### src/rtl/mc_ctrl_fsm_pkg.sv
// mc_ctrl_fsm_pkg: shared definitions for the multi-cycle MIPS main controller.
// Holds opcode/funct constants, the state encoding, the alu_op codes, the mux
// select codes and the packed control vector driven by mc_ctrl_outdec.
// Optional feature macro: MC_CTRL_JAL_EN adds the $31 / PC select codes.
package mc_ctrl_fsm_pkg;

    localparam logic [5:0] OP_RTYPE = 6'b000000;
    localparam logic [5:0] OP_J     = 6'b000010;
    localparam logic [5:0] OP_JAL   = 6'b000011;
    localparam logic [5:0] OP_BEQ   = 6'b000100;
    localparam logic [5:0] OP_ADDI  = 6'b001000;
    localparam logic [5:0] OP_ORI   = 6'b001101;
    localparam logic [5:0] OP_LW    = 6'b100011;
    localparam logic [5:0] OP_SW    = 6'b101011;

    localparam logic [5:0] FN_ADD  = 6'b100000;
    localparam logic [5:0] FN_ADDU = 6'b100001;
    localparam logic [5:0] FN_SUB  = 6'b100010;
    localparam logic [5:0] FN_SUBU = 6'b100011;
    localparam logic [5:0] FN_AND  = 6'b100100;
    localparam logic [5:0] FN_OR   = 6'b100101;
    localparam logic [5:0] FN_SLT  = 6'b101010;
    localparam logic [5:0] FN_SLTU = 6'b101011;

    localparam logic [1:0] ALU_ADD   = 2'd0;
    localparam logic [1:0] ALU_SUB   = 2'd1;
    localparam logic [1:0] ALU_FUNCT = 2'd2;
    localparam logic [1:0] ALU_OR    = 2'd3;

    localparam logic [1:0] REG_DST_RT = 2'd0;
    localparam logic [1:0] REG_DST_RD = 2'd1;
    localparam logic [1:0] M2R_ALUOUT = 2'd0;
    localparam logic [1:0] M2R_MDR    = 2'd1;
`ifdef MC_CTRL_JAL_EN
    localparam logic [1:0] REG_DST_RA = 2'd2;
    localparam logic [1:0] M2R_PC     = 2'd2;
`endif

    localparam logic [1:0] SRCB_RT     = 2'd0;
    localparam logic [1:0] SRCB_FOUR   = 2'd1;
    localparam logic [1:0] SRCB_IMM    = 2'd2;
    localparam logic [1:0] SRCB_IMM_SH = 2'd3;

    localparam logic [1:0] PCSRC_ALU    = 2'd0;
    localparam logic [1:0] PCSRC_ALUOUT = 2'd1;
    localparam logic [1:0] PCSRC_JUMP   = 2'd2;

    typedef enum logic [3:0] {
        FETCH    = 4'd0,
        DECODE   = 4'd1,
        MEM_ADDR = 4'd2,
        MEM_RD   = 4'd3,
        MEM_WB   = 4'd4,
        MEM_WR   = 4'd5,
        R_EXEC   = 4'd6,
        R_WB     = 4'd7,
        I_EXEC   = 4'd8,
        I_WB     = 4'd9,
        BRANCH   = 4'd10,
        JUMP     = 4'd11,
        JAL      = 4'd12,
        HALT     = 4'd13
    } state_e;

    typedef struct packed {
        logic       pc_write;
        logic       pc_write_cond;
        logic       iord;
        logic       mem_read;
        logic       mem_write;
        logic       ir_write;
        logic [1:0] reg_dst;
        logic [1:0] mem_to_reg;
        logic       reg_write;
        logic       alu_src_a;
        logic [1:0] alu_src_b;
        logic [1:0] alu_op;
        logic       ext_op;
        logic [1:0] pc_source;
    } ctrl_t;

    function automatic logic funct_legal(input logic [5:0] f);
        case (f)
            FN_ADD, FN_ADDU, FN_SUB, FN_SUBU,
            FN_AND, FN_OR, FN_SLT, FN_SLTU: funct_legal = 1'b1;
            default:                        funct_legal = 1'b0;
        endcase
    endfunction

    // States that wait on mem_ready and are covered by the timeout counter.
    function automatic logic is_mem_state(input state_e s);
        is_mem_state = (s == FETCH) || (s == MEM_RD) || (s == MEM_WR);
    endfunction

endpackage

### src/rtl/mc_ctrl_fsm_if.sv
// mc_ctrl_fsm_if: controller <-> datapath bundle.
// Datapath -> controller: op, funct, zero, mem_ready.
// Controller -> datapath: all strobes and mux selects.
// modport master = controller side, modport slave = datapath side.
interface mc_ctrl_fsm_if;
    logic [5:0] op;
    logic [5:0] funct;
    logic       zero;
    logic       mem_ready;

    logic       pc_write;
    logic       pc_write_cond;
    logic       iord;
    logic       mem_read;
    logic       mem_write;
    logic       ir_write;
    logic [1:0] reg_dst;
    logic [1:0] mem_to_reg;
    logic       reg_write;
    logic       alu_src_a;
    logic [1:0] alu_src_b;
    logic [1:0] alu_op;
    logic       ext_op;
    logic [1:0] pc_source;

    modport master (
        input  op, funct, zero, mem_ready,
        output pc_write, pc_write_cond, iord, mem_read, mem_write, ir_write,
               reg_dst, mem_to_reg, reg_write, alu_src_a, alu_src_b, alu_op,
               ext_op, pc_source
    );

    modport slave (
        output op, funct, zero, mem_ready,
        input  pc_write, pc_write_cond, iord, mem_read, mem_write, ir_write,
               reg_dst, mem_to_reg, reg_write, alu_src_a, alu_src_b, alu_op,
               ext_op, pc_source
    );
endinterface

### src/rtl/mc_ctrl_fsm_outdec.sv
// mc_ctrl_outdec: combinational state/op -> control vector decoder.
// Ports: state_i (current state), op_i (IR opcode), mem_ready_i (gates the
// FETCH IR/PC loads), ctrl_o (full control vector).
// Optional feature macro: MC_CTRL_JAL_EN enables the JAL output row.
module mc_ctrl_outdec
    import mc_ctrl_fsm_pkg::*;
(
    input  state_e     state_i,
    input  logic [5:0] op_i,
    input  logic       mem_ready_i,
    output ctrl_t      ctrl_o
);

    always_comb begin
        ctrl_o = '0;
        unique case (state_i)
            FETCH: begin
                ctrl_o.mem_read  = 1'b1;
                ctrl_o.alu_src_b = SRCB_FOUR;
                // IR and PC only load on the cycle the fetch completes.
                ctrl_o.ir_write  = mem_ready_i;
                ctrl_o.pc_write  = mem_ready_i;
            end
            DECODE: begin
                ctrl_o.alu_src_b = SRCB_IMM_SH;
                ctrl_o.ext_op    = 1'b1;
            end
            MEM_ADDR: begin
                ctrl_o.alu_src_a = 1'b1;
                ctrl_o.alu_src_b = SRCB_IMM;
                ctrl_o.ext_op    = 1'b1;
            end
            MEM_RD: begin
                ctrl_o.mem_read = 1'b1;
                ctrl_o.iord     = 1'b1;
            end
            MEM_WB: begin
                ctrl_o.reg_write  = 1'b1;
                ctrl_o.reg_dst    = REG_DST_RT;
                ctrl_o.mem_to_reg = M2R_MDR;
            end
            MEM_WR: begin
                ctrl_o.mem_write = 1'b1;
                ctrl_o.iord      = 1'b1;
            end
            R_EXEC: begin
                ctrl_o.alu_src_a = 1'b1;
                ctrl_o.alu_src_b = SRCB_RT;
                ctrl_o.alu_op    = ALU_FUNCT;
            end
            R_WB: begin
                ctrl_o.reg_write  = 1'b1;
                ctrl_o.reg_dst    = REG_DST_RD;
                ctrl_o.mem_to_reg = M2R_ALUOUT;
            end
            I_EXEC: begin
                ctrl_o.alu_src_a = 1'b1;
                ctrl_o.alu_src_b = SRCB_IMM;
                if (op_i == OP_ORI) begin
                    ctrl_o.ext_op = 1'b0;
                    ctrl_o.alu_op = ALU_OR;
                end else begin
                    ctrl_o.ext_op = 1'b1;
                    ctrl_o.alu_op = ALU_ADD;
                end
            end
            I_WB: begin
                ctrl_o.reg_write  = 1'b1;
                ctrl_o.reg_dst    = REG_DST_RT;
                ctrl_o.mem_to_reg = M2R_ALUOUT;
            end
            BRANCH: begin
                ctrl_o.alu_src_a     = 1'b1;
                ctrl_o.alu_src_b     = SRCB_RT;
                ctrl_o.alu_op        = ALU_SUB;
                ctrl_o.pc_write_cond = 1'b1;
                ctrl_o.pc_source     = PCSRC_ALUOUT;
            end
            JUMP: begin
                ctrl_o.pc_write  = 1'b1;
                ctrl_o.pc_source = PCSRC_JUMP;
            end
`ifdef MC_CTRL_JAL_EN
            JAL: begin
                // PC still holds PC+4 here, so the link value is correct.
                ctrl_o.reg_write  = 1'b1;
                ctrl_o.reg_dst    = REG_DST_RA;
                ctrl_o.mem_to_reg = M2R_PC;
                ctrl_o.pc_write   = 1'b1;
                ctrl_o.pc_source  = PCSRC_JUMP;
            end
`endif
            default: ;
        endcase
    end

endmodule

### src/rtl/mc_ctrl_fsm.sv
// mc_ctrl_fsm: multi-cycle main controller for the single-memory MIPS datapath.
// Ports: clk, rst (sync, active-high); bus (mc_ctrl_fsm_if.master: op, funct,
// zero, mem_ready in; all strobes/selects out); state_o (debug state),
// halted (in HALT), mem_err (sticky memory timeout).
// Parameters: HALT_ON_ILLEGAL (1 = halt on unknown op, 0 = treat as NOP),
// MEM_TIMEOUT (max wait cycles in a memory state, 0 = no timeout).
// Optional feature macro: MC_CTRL_JAL_EN (jal support; otherwise jal is illegal).
//
// state    | meaning
// FETCH    | read instruction at PC, load IR and PC+4 on mem_ready
// DECODE   | branch target into ALUOut, dispatch on op
// MEM_ADDR | effective address rs + sext(imm)
// MEM_RD   | load data read, waits for mem_ready
// MEM_WB   | MDR -> rt
// MEM_WR   | store data write, waits for mem_ready
// R_EXEC   | rs funct rt
// R_WB     | ALUOut -> rd
// I_EXEC   | rs add/or ext(imm)
// I_WB     | ALUOut -> rt
// BRANCH   | compare rs/rt, PC <- ALUOut if zero
// JUMP     | PC <- jump target
// JAL      | $31 <- PC, PC <- jump target
// HALT     | illegal op or memory timeout, stays until rst
module mc_ctrl_fsm
    import mc_ctrl_fsm_pkg::*;
#(
    parameter int HALT_ON_ILLEGAL = 1,
    parameter int MEM_TIMEOUT     = 255
) (
    input  logic               clk,
    input  logic               rst,
    mc_ctrl_fsm_if.master      bus,
    output logic [3:0]         state_o,
    output logic               halted,
    output logic               mem_err
);

    state_e     state_q, state_d;
    logic [7:0] wait_q, wait_d;
    logic       mem_err_q, mem_err_d;
    state_e     illegal_next;
    logic       timeout;
    ctrl_t      dec;
    ctrl_t      ctrl;
    logic       unused_zero;

    // zero is consumed by the datapath together with pc_write_cond.
    assign unused_zero  = bus.zero;

    assign illegal_next = (HALT_ON_ILLEGAL != 0) ? HALT : FETCH;
    assign timeout      = (MEM_TIMEOUT != 0) && is_mem_state(state_q) &&
                          !bus.mem_ready && (wait_q == 8'(MEM_TIMEOUT - 1));

    always_comb begin
        state_d   = state_q;
        mem_err_d = mem_err_q;
        unique case (state_q)
            FETCH:    if (bus.mem_ready) state_d = DECODE;
            DECODE: begin
                case (bus.op)
                    OP_LW, OP_SW:    state_d = MEM_ADDR;
                    OP_RTYPE:        state_d = funct_legal(bus.funct) ? R_EXEC : illegal_next;
                    OP_ADDI, OP_ORI: state_d = I_EXEC;
                    OP_BEQ:          state_d = BRANCH;
                    OP_J:            state_d = JUMP;
`ifdef MC_CTRL_JAL_EN
                    OP_JAL:          state_d = JAL;
`endif
                    default:         state_d = illegal_next;
                endcase
            end
            MEM_ADDR: state_d = (bus.op == OP_SW) ? MEM_WR : MEM_RD;
            MEM_RD:   if (bus.mem_ready) state_d = MEM_WB;
            MEM_WR:   if (bus.mem_ready) state_d = FETCH;
            R_EXEC:   state_d = R_WB;
            I_EXEC:   state_d = I_WB;
            HALT:     state_d = HALT;
            default:  state_d = FETCH;
        endcase
        if (timeout) begin
            state_d   = HALT;
            mem_err_d = 1'b1;
        end
        // Any state change clears the counter, so it restarts on memory-state entry.
        if (state_d != state_q)
            wait_d = '0;
        else if (is_mem_state(state_q) && !bus.mem_ready)
            wait_d = wait_q + 8'd1;
        else
            wait_d = wait_q;
    end

    always_ff @(posedge clk) begin
        if (rst) begin
            state_q   <= FETCH;
            wait_q    <= '0;
            mem_err_q <= 1'b0;
        end else begin
            state_q   <= state_d;
            wait_q    <= wait_d;
            mem_err_q <= mem_err_d;
        end
    end

    mc_ctrl_outdec u_outdec (
        .state_i     (state_q),
        .op_i        (bus.op),
        .mem_ready_i (bus.mem_ready),
        .ctrl_o      (dec)
    );

    // Reset must squash an in-flight access in the same cycle it is asserted.
    assign ctrl = rst ? ctrl_t'('0) : dec;

    assign bus.pc_write      = ctrl.pc_write;
    assign bus.pc_write_cond = ctrl.pc_write_cond;
    assign bus.iord          = ctrl.iord;
    assign bus.mem_read      = ctrl.mem_read;
    assign bus.mem_write     = ctrl.mem_write;
    assign bus.ir_write      = ctrl.ir_write;
    assign bus.reg_dst       = ctrl.reg_dst;
    assign bus.mem_to_reg    = ctrl.mem_to_reg;
    assign bus.reg_write     = ctrl.reg_write;
    assign bus.alu_src_a     = ctrl.alu_src_a;
    assign bus.alu_src_b     = ctrl.alu_src_b;
    assign bus.alu_op        = ctrl.alu_op;
    assign bus.ext_op        = ctrl.ext_op;
    assign bus.pc_source     = ctrl.pc_source;

    assign state_o = state_q;
    assign halted  = (state_q == HALT) && !rst;
    assign mem_err = mem_err_q && !rst;

endmodule

### src/flat_wrapper.sv
// flat-port wrapper written by rule: the top's interface ports become plain ports
module mc_ctrl_fsm_flat import mc_ctrl_fsm_pkg::*;
#(
    parameter int HALT_ON_ILLEGAL = 1,
    parameter int MEM_TIMEOUT     = 255
)
  (clk, rst, state_o, halted, mem_err, bus_op, bus_funct, bus_zero, bus_mem_ready, bus_pc_write, bus_pc_write_cond, bus_iord, bus_mem_read, bus_mem_write, bus_ir_write, bus_reg_dst, bus_mem_to_reg, bus_reg_write, bus_alu_src_a, bus_alu_src_b, bus_alu_op, bus_ext_op, bus_pc_source);
  mc_ctrl_fsm_if bus_i ();
  input  logic clk;
  input  logic rst;
  output logic [3:0] state_o;
  output logic halted;
  output logic mem_err;
  input wire logic [$bits(bus_i.op)-1:0] bus_op;
  input wire logic [$bits(bus_i.funct)-1:0] bus_funct;
  input wire logic [$bits(bus_i.zero)-1:0] bus_zero;
  input wire logic [$bits(bus_i.mem_ready)-1:0] bus_mem_ready;
  output wire logic [$bits(bus_i.pc_write)-1:0] bus_pc_write;
  output wire logic [$bits(bus_i.pc_write_cond)-1:0] bus_pc_write_cond;
  output wire logic [$bits(bus_i.iord)-1:0] bus_iord;
  output wire logic [$bits(bus_i.mem_read)-1:0] bus_mem_read;
  output wire logic [$bits(bus_i.mem_write)-1:0] bus_mem_write;
  output wire logic [$bits(bus_i.ir_write)-1:0] bus_ir_write;
  output wire logic [$bits(bus_i.reg_dst)-1:0] bus_reg_dst;
  output wire logic [$bits(bus_i.mem_to_reg)-1:0] bus_mem_to_reg;
  output wire logic [$bits(bus_i.reg_write)-1:0] bus_reg_write;
  output wire logic [$bits(bus_i.alu_src_a)-1:0] bus_alu_src_a;
  output wire logic [$bits(bus_i.alu_src_b)-1:0] bus_alu_src_b;
  output wire logic [$bits(bus_i.alu_op)-1:0] bus_alu_op;
  output wire logic [$bits(bus_i.ext_op)-1:0] bus_ext_op;
  output wire logic [$bits(bus_i.pc_source)-1:0] bus_pc_source;
  assign bus_i.op = bus_op;
  assign bus_i.funct = bus_funct;
  assign bus_i.zero = bus_zero;
  assign bus_i.mem_ready = bus_mem_ready;
  assign bus_pc_write = bus_i.pc_write;
  assign bus_pc_write_cond = bus_i.pc_write_cond;
  assign bus_iord = bus_i.iord;
  assign bus_mem_read = bus_i.mem_read;
  assign bus_mem_write = bus_i.mem_write;
  assign bus_ir_write = bus_i.ir_write;
  assign bus_reg_dst = bus_i.reg_dst;
  assign bus_mem_to_reg = bus_i.mem_to_reg;
  assign bus_reg_write = bus_i.reg_write;
  assign bus_alu_src_a = bus_i.alu_src_a;
  assign bus_alu_src_b = bus_i.alu_src_b;
  assign bus_alu_op = bus_i.alu_op;
  assign bus_ext_op = bus_i.ext_op;
  assign bus_pc_source = bus_i.pc_source;
  mc_ctrl_fsm #(.HALT_ON_ILLEGAL(HALT_ON_ILLEGAL), .MEM_TIMEOUT(MEM_TIMEOUT)) u_core (.clk(clk), .rst(rst), .bus(bus_i), .state_o(state_o), .halted(halted), .mem_err(mem_err));
endmodule
### config.mk
export PLATFORM = ihp-sg13g2
export DESIGN_NAME = mc_ctrl_fsm_flat
export DESIGN_NICKNAME = d
export VERILOG_FILES = /design/src/rtl/mc_ctrl_fsm_pkg.sv /design/src/rtl/mc_ctrl_fsm_if.sv /design/src/rtl/mc_ctrl_fsm_outdec.sv /design/src/rtl/mc_ctrl_fsm.sv /design/src/flat_wrapper.sv
export SDC_FILE = /design/constraint.sdc
export NUM_CORES = 1
export LEC_CHECK = 0
export ABC_CLOCK_PERIOD_IN_PS = 1700
export BUFFER_PORTS_ARGS = -buffer_cell sg13g2_buf_2
export CAP_MARGIN = 30
export CORE_MARGIN = 20
export CORE_UTILIZATION = 50
export CTS_BUF_LIST = sg13g2_buf_2 sg13g2_buf_4 sg13g2_buf_8
export DETAILED_ROUTE_END_ITERATION = 8
export PLACE_DENSITY_LB_ADDON = 0.2
export SYNTH_ARGS = -nofsm -noshare
export SYNTH_HDL_FRONTEND = slang
export SYNTH_SLANG_ARGS = --single-unit
### constraint.sdc
create_clock -name clk -period 1.7 [get_ports clk]
set_input_delay 0.255 -clock clk [delete_from_list [all_inputs] [get_ports clk]]
set_output_delay 0.255 -clock clk [all_outputs]
set_load 0.02 [all_outputs]
Word-level counts from Yosys, hierarchy flattened --
Index checks and enable logic that the tools add are counted.
Word-level totals: memories 0, output and inout bits 25, bits in writable memories 0, bits in registers 13, input port bits 16, bits in latches 0, bits in read-only memories 0
Cells by class: bitwise logic cells 0, shift operators 0, add/sub/neg operators 1, reduce and logical (&&, ||, !) cells 19, multiplexer cells 25, $lt $le $gt $ge 0, eq/ne operators 28, multipliers 0, divide/modulo/power cells 0
Operators by type and width (number):
- 6-bit == test, second input constant | 10
- 4-bit one-hot mux with 8 select lines | 1
- 4-bit == test, second input constant | 5
- 4-bit 2-to-1 mux | 5
- 4-bit one-hot mux with 5 select lines | 1
- 19-bit 2-to-1 mux | 1
- 4-bit by 3-bit == test with 1-bit output, second input constant | 4
- 2-bit OR reduction | 7
- 6-bit by 4-bit == test with 1-bit output, second input constant | 2
- 2-bit one-hot mux with 3 select lines | 2
- 4-bit one-hot mux with 3 select lines | 1
- 1-bit 2-to-1 mux | 9
- 8-bit by 1-bit adder with 8-bit output, second input constant | 1
- 4-bit by 2-bit == test with 1-bit output, second input constant | 2
- 8-bit == test, second input constant | 1
- 8-bit OR reduction | 1
- 6-bit by 2-bit == test with 1-bit output, second input constant | 1
- 6-bit by 3-bit == test with 1-bit output, second input constant | 1
- 6-bit logical NOT | 1
- 3-bit 2-to-1 mux | 2
- 4-bit by 1-bit == test with 1-bit output, second input constant | 1
- 1-bit logical AND | 4
- 4-bit logical NOT | 1
- 4-bit inequality test | 1
- other kinds (5) | 8

Depth between registers and ports, before layout --
Gate-level depths: netlist of the first run.
depth after elaboration 11, gate-level depth with buffers 8

Hierarchy --
Synthesis of the first run repeated with hierarchy kept, for this count alone.
Second synthesis, totals: cell total of the unflattened synthesis 212, area total of the unflattened synthesis 2696.1 µm²
Modules (own cells, without submodules):
- mc_ctrl_fsm | sequential area each 636.9 µm², area each 2258.8 µm², cells each 165, instances 1
- mc_ctrl_outdec | sequential area each 0.0 µm², area each 437.3 µm², cells each 47, instances 1

Least setup slack after synthesis of the first run --
No wires, ideal clock.
path type reg-to-output, start reg u_core.state_q[3], in the netlist u_core.state_o[3], end out bus_pc_source[0], stages on the path, launching flop included 6, data arrival time 1.205 ns, slack 0.240 ns, buffers on the path 3, cell sequence dfrbpq_1 > buf_1 > buf_1 > nand2_1 > nor4_1 > buf_1
On the way: cells in the longest elaborated chain, start to end 3, elaborated cells on any way between the ends 4
Ends and longest elaborated chain:
- start: declaration | RTL line mc_ctrl_fsm.sv:38 | state_e state_q, state_d;
- start signal: assignment | RTL line mc_ctrl_fsm.sv:99 | state_q <= state_d;
- 4-bit == test | RTL line mc_ctrl_fsm_outdec.sv:16 | unique case (state_i)
- 2-bit one-hot mux with 2 select lines (*) | RTL line mc_ctrl_fsm_outdec.sv:16
- 19-bit 2-to-1 mux (*) | RTL line mc_ctrl_fsm.sv:113 | assign ctrl = rst ? ctrl_t'('0) : dec;
- end: declaration | RTL line flat_wrapper.sv:31 | output wire logic [$bits(bus_i.pc_source)-1:0] bus_pc_source;
Every way passes the cells marked *; elsewhere a longest branch is shown, timed or not.

Worst setup path in the final report of the first run --
start reg u_core.state_q[1], in the netlist u_core.state_o[1], end reg u_core.wait_q[5]
On the way: cells in the longest elaborated chain, start to end 8, elaborated cells on any way between the ends 19
Ends and longest elaborated chain:
- parallel branches: the longest is 8 deep, another holds 4-bit one-hot mux with 8 select lines
- end signal: assignment | RTL line mc_ctrl_fsm.sv:100 | wait_q <= wait_d;
- end: declaration | RTL line mc_ctrl_fsm.sv:39 | logic [7:0] wait_q, wait_d;
Parallel ways; which one is timed is not known. A chain may end at the register's enable or synchronous reset.

==> results.cfg, run 1 <==
[clocking]
clk_pin_slew_ps = 70
clock_path_buffers = 2
clk_latency_ps = 170
cts_sinks = 13
cts_tree = done
numCtsBuffers = 3
cts_root_buffer = buf_2
postCtsHoldBufs = 0
cts_max_level = 1

[floorplanning]
dieWidth_um = 109
core_um2 = 4410
start_util_pct = 54.0
placementRows = 17
fp.dieArea_um2 = 11900
n_tap_cell = 0
die_h_um = 109
io_pins = 41

[critical_path]
worstPathArrival_ps = 1600
end_kind = flop
start_kind = flop
worstPathMaxFanout = 6
worstSetupPathType = reg -> reg
critPathRequiredTime_ps = 1730

[place]
gp_congestion = 0.528
post-dp-hpwl_um = 4790
portBuffers = 36

[synthesis]
yosys_warnings = 1
ys_ff_latch = 13
ys.flop_type = dfrbpq_1
synth.avg_cell_area_um2 = 12.3
syn_inst = 193
ys_seq_area_share_pct = 26.7
yosysUniqueCellTypes = 32
syn_area_um2 = 2380

[layout]
multiInputGateArea_um2 = 1540
final_common_cell = buf_2
antenna_cells = 0
post_route_cells_drive_above_1_share_pct = 19.4
fillCellCount = 263
area_growth_pct = 19.1
fin_nets = 265
regArea_um2 = 637
layout_common_cells = buf_2, nor2_1, buf_1

[sta]
whs_ps = 316
fin_crit_ps = 1570
slew_headroom_pct = 87.3
setup_viol = 0
drv_fanout = 0
worst_pin_slew_ps = 319
slew_violations = 0
finalClockSkew_ps = 5.80
fmax_ghz = 0.636
tns_ps = 0
period_share_pct = 92.5
rsz0062_at_grt = false
finalHoldViolCount = 0

[route]
drt-metal2-wl_um = 2950
route.detailed.wl_per_inst_um = 23.0
highest_layer = Metal4
vias = 1528
first_pass_iters = 4
drtIter0Drc = 115
vias_per_cell = 6.16
wl_metal4_um = 399
drc = 0
drt-total-wl_um = 5700
ant_nets = 0
dr_wl_metal3_um = 2350

[power_and_ir_drop]
power.density_nw_per_um2 = 381
ir_drop_mv = 4.54
leakagePower_nw = 105

[min_path]
hold_class = reg -> reg

[global_route]
grt_pass1_vias = 1477
grt.total_usage_pct = 6.66
overflow = 0
grt_max_degree = 9
grt_pass1_wl_um = 9090
antenna_found_initial = 0

[job]
maxCapViolations = 0

[status]
status = completed
## logic make-up after synthesis
logic type / after synthesis / synth area share, %
AO/OA/AOI/OAI: 45 / 21.0
XOR/XNOR: 4 / 2.44
buffers and inverters: 26 / 8.45
flip-flops: 13 / 26.7
multiplexers: 3 / 2.28
other: 2 / 0.609
AND/OR/NAND/NOR: 100 / 38.5
## metrics by stage
stage | cell area (um^2) | total power, mW | utilization (%) | cells | setup WS (ps)
4_1_cts | 2830 | 1.08 | 64.1 | 248 | 73.6
2_1_floorplan | 2480 | 0.828 | - | 206 | 240
3_5_place_dp | 2800 | 0.982 | 63.4 | 244 | 115
6_report | 2840 | 1.08 | 64.3 | 248 | 128
5_1_grt | 2840 | 1.15 | 64.3 | 248 | 1.31
3_3_place_gp | 2800 | 0.959 | 63.4 | 244 | 182
## cell usage after synthesis (3+ instances only)
library cell  count  area share, %
a21o_1            3            1.6
nor2b_1           5            1.9
nand2b_1         10            3.8
a221oi_1         14            8.5
nand3b_1          3            1.6
mux2_1            3            2.3
a21oi_1          13            5.0
dfrbpq_1         13             27
nand3_1           3            1.1
nor2_1           21            6.4
o21ai_1          12            4.6
nor4_1            5            2.3
buf_1            11            3.4
or2_1             8            3.0
nand2_1          14            4.3
nor3_1           14            5.3
a22oi_1           3            1.4
and2_1            7            2.7
buf_4             3            1.8
inv_1             9            2.1
## area by class of cell
| class | instances | area share, % |
|---|---|---|
| sequential | 13 | 22.4 |
| tie | 15 | 3.84 |
| clock inverter | 1 | 0.192 |
| timing repair buffer | 54 | 16.2 |
| multi-input combinational | 152 | 54.2 |
| inverter | 10 | 2.11 |
| clock buffer | 3 | 0.959 |
## where the power goes
part	internal, mW	switching (mW)
Combinational	0.199	0.319
Sequential	0.444	0.0210
Clock	0.0372	0.0596
Total	0.680	0.400
## per-layer routing
layer   vias up  GRT usage [%]
Metal2      677           17.9
Metal1      785              -
Metal5        -              0
Metal3       66           9.52
Metal4        0          0.402
## critical path, stage by stage, from the launching register on
cell      delay [ps]
dfrbpq_1         260
nand2b_1         150
nor3_1           290
inv_1             80
a221oi_1         170
o21ai_1          200
buf_2            150
a221oi_1         140
## state kept, by name, summed over array words and instances, names as in the netlist
name	flops
u_core.wait_q	8
u_core.mem_err_q	1
u_core.state_o	4
## final timing paths
check | startpoint | to | slack, ps | cells after the start
worst max-delay path | u_core.state_o[1] | u_core.wait_q[5] | 130 | 7
worst min-delay path | u_core.mem_err_q | u_core.mem_err_q | 320 | 2
worst max register to register | u_core.state_o[1] | u_core.wait_q[5] | 130 | 7
worst min register to register | u_core.mem_err_q | u_core.mem_err_q | 320 | 2
## timing repair
action | CTS | global route
setup buffers | 0 | 0
endpoints found under the setup margin | 0 | 3
resized for setup | 0 | 2
Power figures use the tool's default switching activity.
==> inputs of run 2 (changes only) <==
--- a/config.mk
+++ b/config.mk
@@ -8,5 +8,4 @@
 export ABC_CLOCK_PERIOD_IN_PS = 1700
 export BUFFER_PORTS_ARGS = -buffer_cell sg13g2_buf_2
-export CAP_MARGIN = 30
 export CORE_MARGIN = 20
 export CORE_UTILIZATION = 50
==> constraint.sdc (replaced) <==
create_clock -name clk -period 1.7 [get_ports clk]
set_input_delay 0.51 -clock clk [delete_from_list [all_inputs] [get_ports clk]]
set_output_delay 0.51 -clock clk [all_outputs]
set_load 0.02 [all_outputs]
==> results.cfg, run 2 (synthesis gave the netlist of run 1 again) <==
[status]
status = completed

[sta]
fmax_ghz = 0.608
period_share_pct = 96.8
drv_fanout = 0
setup_viol = 0
fin_crit_ps = 1650
worst_slack_ps = 54.1
whs_ps = 341
tns_ps = 0
slew_violations = 0
slew_headroom_pct = 85.8
finalHoldViolCount = 0
finalClockSkew_ps = 7.73
worst_pin_slew_ps = 355

[layout]
final_common_cell = buf_2
fin_cells = 264
fillCellCount = 225
largest-register = u_core.wait_q
layout_common_cells = buf_2, buf_1, nor2_1
design_area_um2 = 3050
area_growth_pct = 28.1
regArea_um2 = 642
postLayoutCoreUtil_pct = 69.2
fin_nets = 281
largest_register_ffs = 8
antenna_cells = 0
post_route_cells_drive_above_1_share_pct = 24.2
multiInputGateArea_um2 = 1570

[clocking]
cts_tree = done
clk_latency_ps = 170
cts_max_level = 1
clk_pin_slew_ps = 70
clock_path_buffers = 2
numCtsBuffers = 3
cts_sinks = 13
postCtsHoldBufs = 0
cts_root_buffer = buf_2

[critical_path]
start_kind = input port
cpMaxStageDelayCell = or3_1
critPathRequiredTime_ps = 1190
worstPathMaxFanout = 3
end_kind = primary output
path_delay_family = simple AND/OR/NAND/NOR gates
crit_buf_inv = 2
crit_path_frequent_cell = buf_2
worstSetupPathType = in -> out
cpPeakStageDelay_ps = 170
worstPathArrival_ps = 1140
critical_path.cell_chain = buf_2 -> or3_1 -> nor2_2 -> o21ai_1 -> nand2_1 -> a21oi_1 -> buf_2

[power_and_ir_drop]
p_comb_share_pct = 48.6
finalPower_mw = 1.11
clock_power_share_pct = 8.8
power.density_nw_per_um2 = 364
intPower_mw = 0.707
leakagePower_nw = 101
seqPwrFrac_pct = 42.6
sw_frac_of_total_pct = 36.3
switchingPower_mw = 0.404
ir_drop_mv = 5.85

[place]
gp_congestion = 0.531
portBuffers = 36
post-dp-hpwl_um = 4750
placed_area_um2 = 2920
pre_cts_ws_ps = -95.3
place_inst = 259

[route]
drc = 0
drtIter0Drc = 189
vias = 1586
route.detailed.wl_per_inst_um = 21.7
drt-total-wl_um = 5730
ant_nets = 0
vias_per_cell = 6.01
first_pass_iters = 5

[floorplanning]
start_util_pct = 54.0
placementRows = 17
core_um2 = 4410
n_tap_cell = 0
io_pins = 41
dieWidth_um = 109
fp.dieArea_um2 = 11900
die_h_um = 109

[global_route]
overflow = 0
grt_max_degree = 9
grt_pass1_wl_um = 9310
grt.total_usage_pct = 6.72
grt_pass1_vias = 1547
antenna_found_initial = 0

[min_path]
hold_class = reg -> reg

[job]
maxCapViolations = 0
-- run 2: repair_timing --
action                                  4_1_cts  5_1_grt
gates resized for setup                       1       15
setup buffers                                 0        1
pin swaps                                     0        5
cloned                                        0        0
endpoints found under the setup margin        2       12
-- run 2: cell type report --
cell class,instances,area share (%)
Timing Repair Buffer,70,20.8
Tie cell,15,3.57
Sequential cell,13,21.0
Clock buffer,3,0.892
Inverter,10,1.96
Multi-Input combinational cell,152,51.5
Clock inverter,1,0.178
-- run 2: power by group through the flow --
| stage | Clock [mW] | Combinational [mW] | Sequential [mW] |
|---|---|---|---|
| 6_report | 0.0981 | 0.540 | 0.473 |
| 5_1_grt | 0.111 | 0.594 | 0.475 |
| 4_1_cts | 0.102 | 0.515 | 0.466 |
| 3_5_place_dp | 0 | 0.513 | 0.476 |
| 3_3_place_gp | 0 | 0.496 | 0.476 |
| 2_1_floorplan | 0 | 0.354 | 0.475 |
-- run 2: worst register-to-register path: cells and delay by family (launching register included) --
| kind | cells | stage delay (ps) |
|---|---|---|
| simple gates | 3 | 570 |
| compound gates | 2 | 380 |
| flops | 1 | 250 |
| buf+inv | 1 | 170 |
-- run 2: final timing paths --
kind,slack [ps],endpoint,start,depth (start not counted)
setup reg to reg,170,u_core.wait_q[3],u_core.state_o[2],6
hold / removal,340,u_core.wait_q[2],u_core.wait_q[2],2
hold reg to reg,340,u_core.wait_q[2],u_core.wait_q[2],2
setup / recovery,50,bus_ext_op,bus_op[4],7
-- run 2: per-layer routing --
metal / up-vias / global-route usage [%] / wire length, um
Metal4: 0 / 0 / 258
Metal1: 817 / - / -
Metal2: 704 / 18.7 / 3180
Metal3: 65 / 9.46 / 2290
Metal5: - / 0 / 0
==> inputs of run 3 (changes only) <==
- ABC_AREA: default -> 1
- CORE_UTILIZATION: 50 -> 45
==> results.cfg, run 3 <==
[sta]
fin_crit_ps = 1630
drv_fanout = 0
fmax_ghz = 0.612
slew_headroom_pct = 92.6
tns_ps = 0
finalClockSkew_ps = 2.29
setup_viol = 0
worst_pin_slew_ps = 186
slew_violations = 0
rsz0062_at_grt = false
worst_slack_ps = 67.0
finalHoldViolCount = 0
period_share_pct = 96.1

[layout]
fin_nets = 266
post_route_cells_drive_above_1_share_pct = 29.3
largest-register = u_core.wait_q
area_growth_pct = 23.7
largest_register_ffs = 8
fin_cells = 249
final_common_cell = buf_2
layout_common_cells = buf_2, nand2_1, nor2_1
antenna_cells = 0
postLayoutCoreUtil_pct = 60.9

[clocking]
cts_root_buffer = buf_4
cts_tree = done
numCtsBuffers = 3
cts_max_level = 1
cts_sinks = 13
clk_pin_slew_ps = 40
clk_latency_ps = 170
clock_path_buffers = 2

[floorplanning]
fp.dieArea_um2 = 12100
n_tap_cell = 0
dieWidth_um = 110
start_util_pct = 49.2
core_um2 = 4470
io_pins = 41
die_h_um = 110
placementRows = 17

[synthesis]
yosys_warnings = 1
synth_top_area_share_pct = 28.9
syn_inst = 193
yosysMostFrequentCell = nand2_1
yosysUniqueCellTypes = 29
synth.avg_cell_area_um2 = 11.4
synthTopCellsByCount = nand2_1, nor2_1, inv_1
synth_largest_area_cell = dfrbpq_1
synth_area_leaders = dfrbpq_1, nand2_1, nor2_1, nor3_1, nand3_1
ys.flop_type = dfrbpq_1
ys_seq_area_share_pct = 28.9
ys_ff_latch = 13
syn_area_um2 = 2200

[power_and_ir_drop]
switchingPower_mw = 0.494
seqPwrFrac_pct = 41.1
leakagePower_nw = 116
power.density_nw_per_um2 = 458
intPower_mw = 0.753
ir_drop_mv = 3.65
finalPower_mw = 1.25
clock_power_share_pct = 10.4
sw_frac_of_total_pct = 39.6
p_comb_share_pct = 48.6

[global_route]
grt_pass1_vias = 1284
grt_max_degree = 9
overflow = 0
grt.total_usage_pct = 5.24
grt_pass1_wl_um = 7320
antenna_found_initial = 0

[route]
vias_per_cell = 5.12
drc = 0
ant_nets = 0
drtIter0Drc = 80
first_pass_iters = 4
drt-total-wl_um = 4570
vias = 1274
route.detailed.wl_per_inst_um = 18.3

[critical_path]
critical_path.cell_chain = buf_2 -> inv_1 -> nand2_1 -> nor2_1 -> nand2b_1 -> buf_2
critPathRequiredTime_ps = 1190
end_kind = primary output
cpMaxStageDelayCell = inv_1
worstPathMaxFanout = 8
worstSetupPathType = in -> out
cpPeakStageDelay_ps = 110
crit_path_frequent_cell = buf_2
start_kind = input port
worstPathArrival_ps = 1120

[job]
maxCapViolations = 0

[place]
gp_congestion = 0.507
post-dp-hpwl_um = 3760
place_inst = 240
pre_cts_ws_ps = 15.4
portBuffers = 36

[status]
status = completed

[min_path]
hold_class = reg -> reg
## run 3: path summary, 6_finish.rpt
path,start,to,slack [ps],cells past startpoint
setup / recovery,rst,bus_alu_op[0],70,6
hold / removal,u_core.mem_err_q,u_core.mem_err_q,300,2
setup reg to reg,u_core.state_o[2],u_core.wait_q[0],250,13
hold reg to reg,u_core.mem_err_q,u_core.mem_err_q,300,2
## run 3: area by class of cell
cell class / count / area [um^2]
fill: 285 / 1750
multi-input combinational: 148 / 1370
clock inverter: 1 / 5.44
clock buffer: 3 / 43.5
tie: 15 / 109
timing repair buffer: 44 / 401
inverter: 25 / 152
sequential: 13 / 642
## run 3: routing by layer
metal	global-route usage (%)	routed length (um)	vias up
Metal1	-	-	720
Metal2	13.1	2530	542
Metal3	8.45	1990	12
Metal4	0	47	0
Metal5	0	0	-
## run 3: what timing repair did
item / in CTS / in global routing
setup endpoints to repair: 0 / 4
hold buffers: 0 / 0
setup buffers: 0 / 5
endpoints found under the hold margin: 0 / 0
resized for setup: 0 / 6
## run 3: kinds of logic (layout without fill, tap and decap cells)
group / count (synthesis) / in the layout / synth area share [%]
and+or+nand+nor: 118 / 118 / 47.4
buffers and inverters: 30 / 73 / 8.48
AOI/OAI and AO/OA: 23 / 23 / 9.88
DFF: 13 / 13 / 28.9
xor gates and xnor gates: 7 / 7 / 4.61
other: 2 / 15 / 0.659
## run 3: through the flow
| step | hold WS, ps | area, um^2 |
|---|---|---|
| 2_1_floorplan | 278 | 2300 |
| 4_1_cts | 313 | 2670 |
| 6_report | 304 | 2730 |
| 3_3_place_gp | 292 | 2630 |
| 5_1_grt | 333 | 2730 |
| 3_5_place_dp | 300 | 2630 |
## run 3: power groups by stage
stage	registers [mW]	logic, mW	clock network [mW]
2_1_floorplan	0.519	0.394	0
3_3_place_gp	0.513	0.567	0
3_5_place_dp	0.513	0.571	0
4_1_cts	0.507	0.574	0.134
5_1_grt	0.517	0.671	0.143
6_report	0.512	0.606	0.129
## run 3: critical path, delay by kind of cell
family | cells | cell delay [ps]
buffers and inverters | 3 | 310
AND/OR/NAND/NOR | 3 | 290
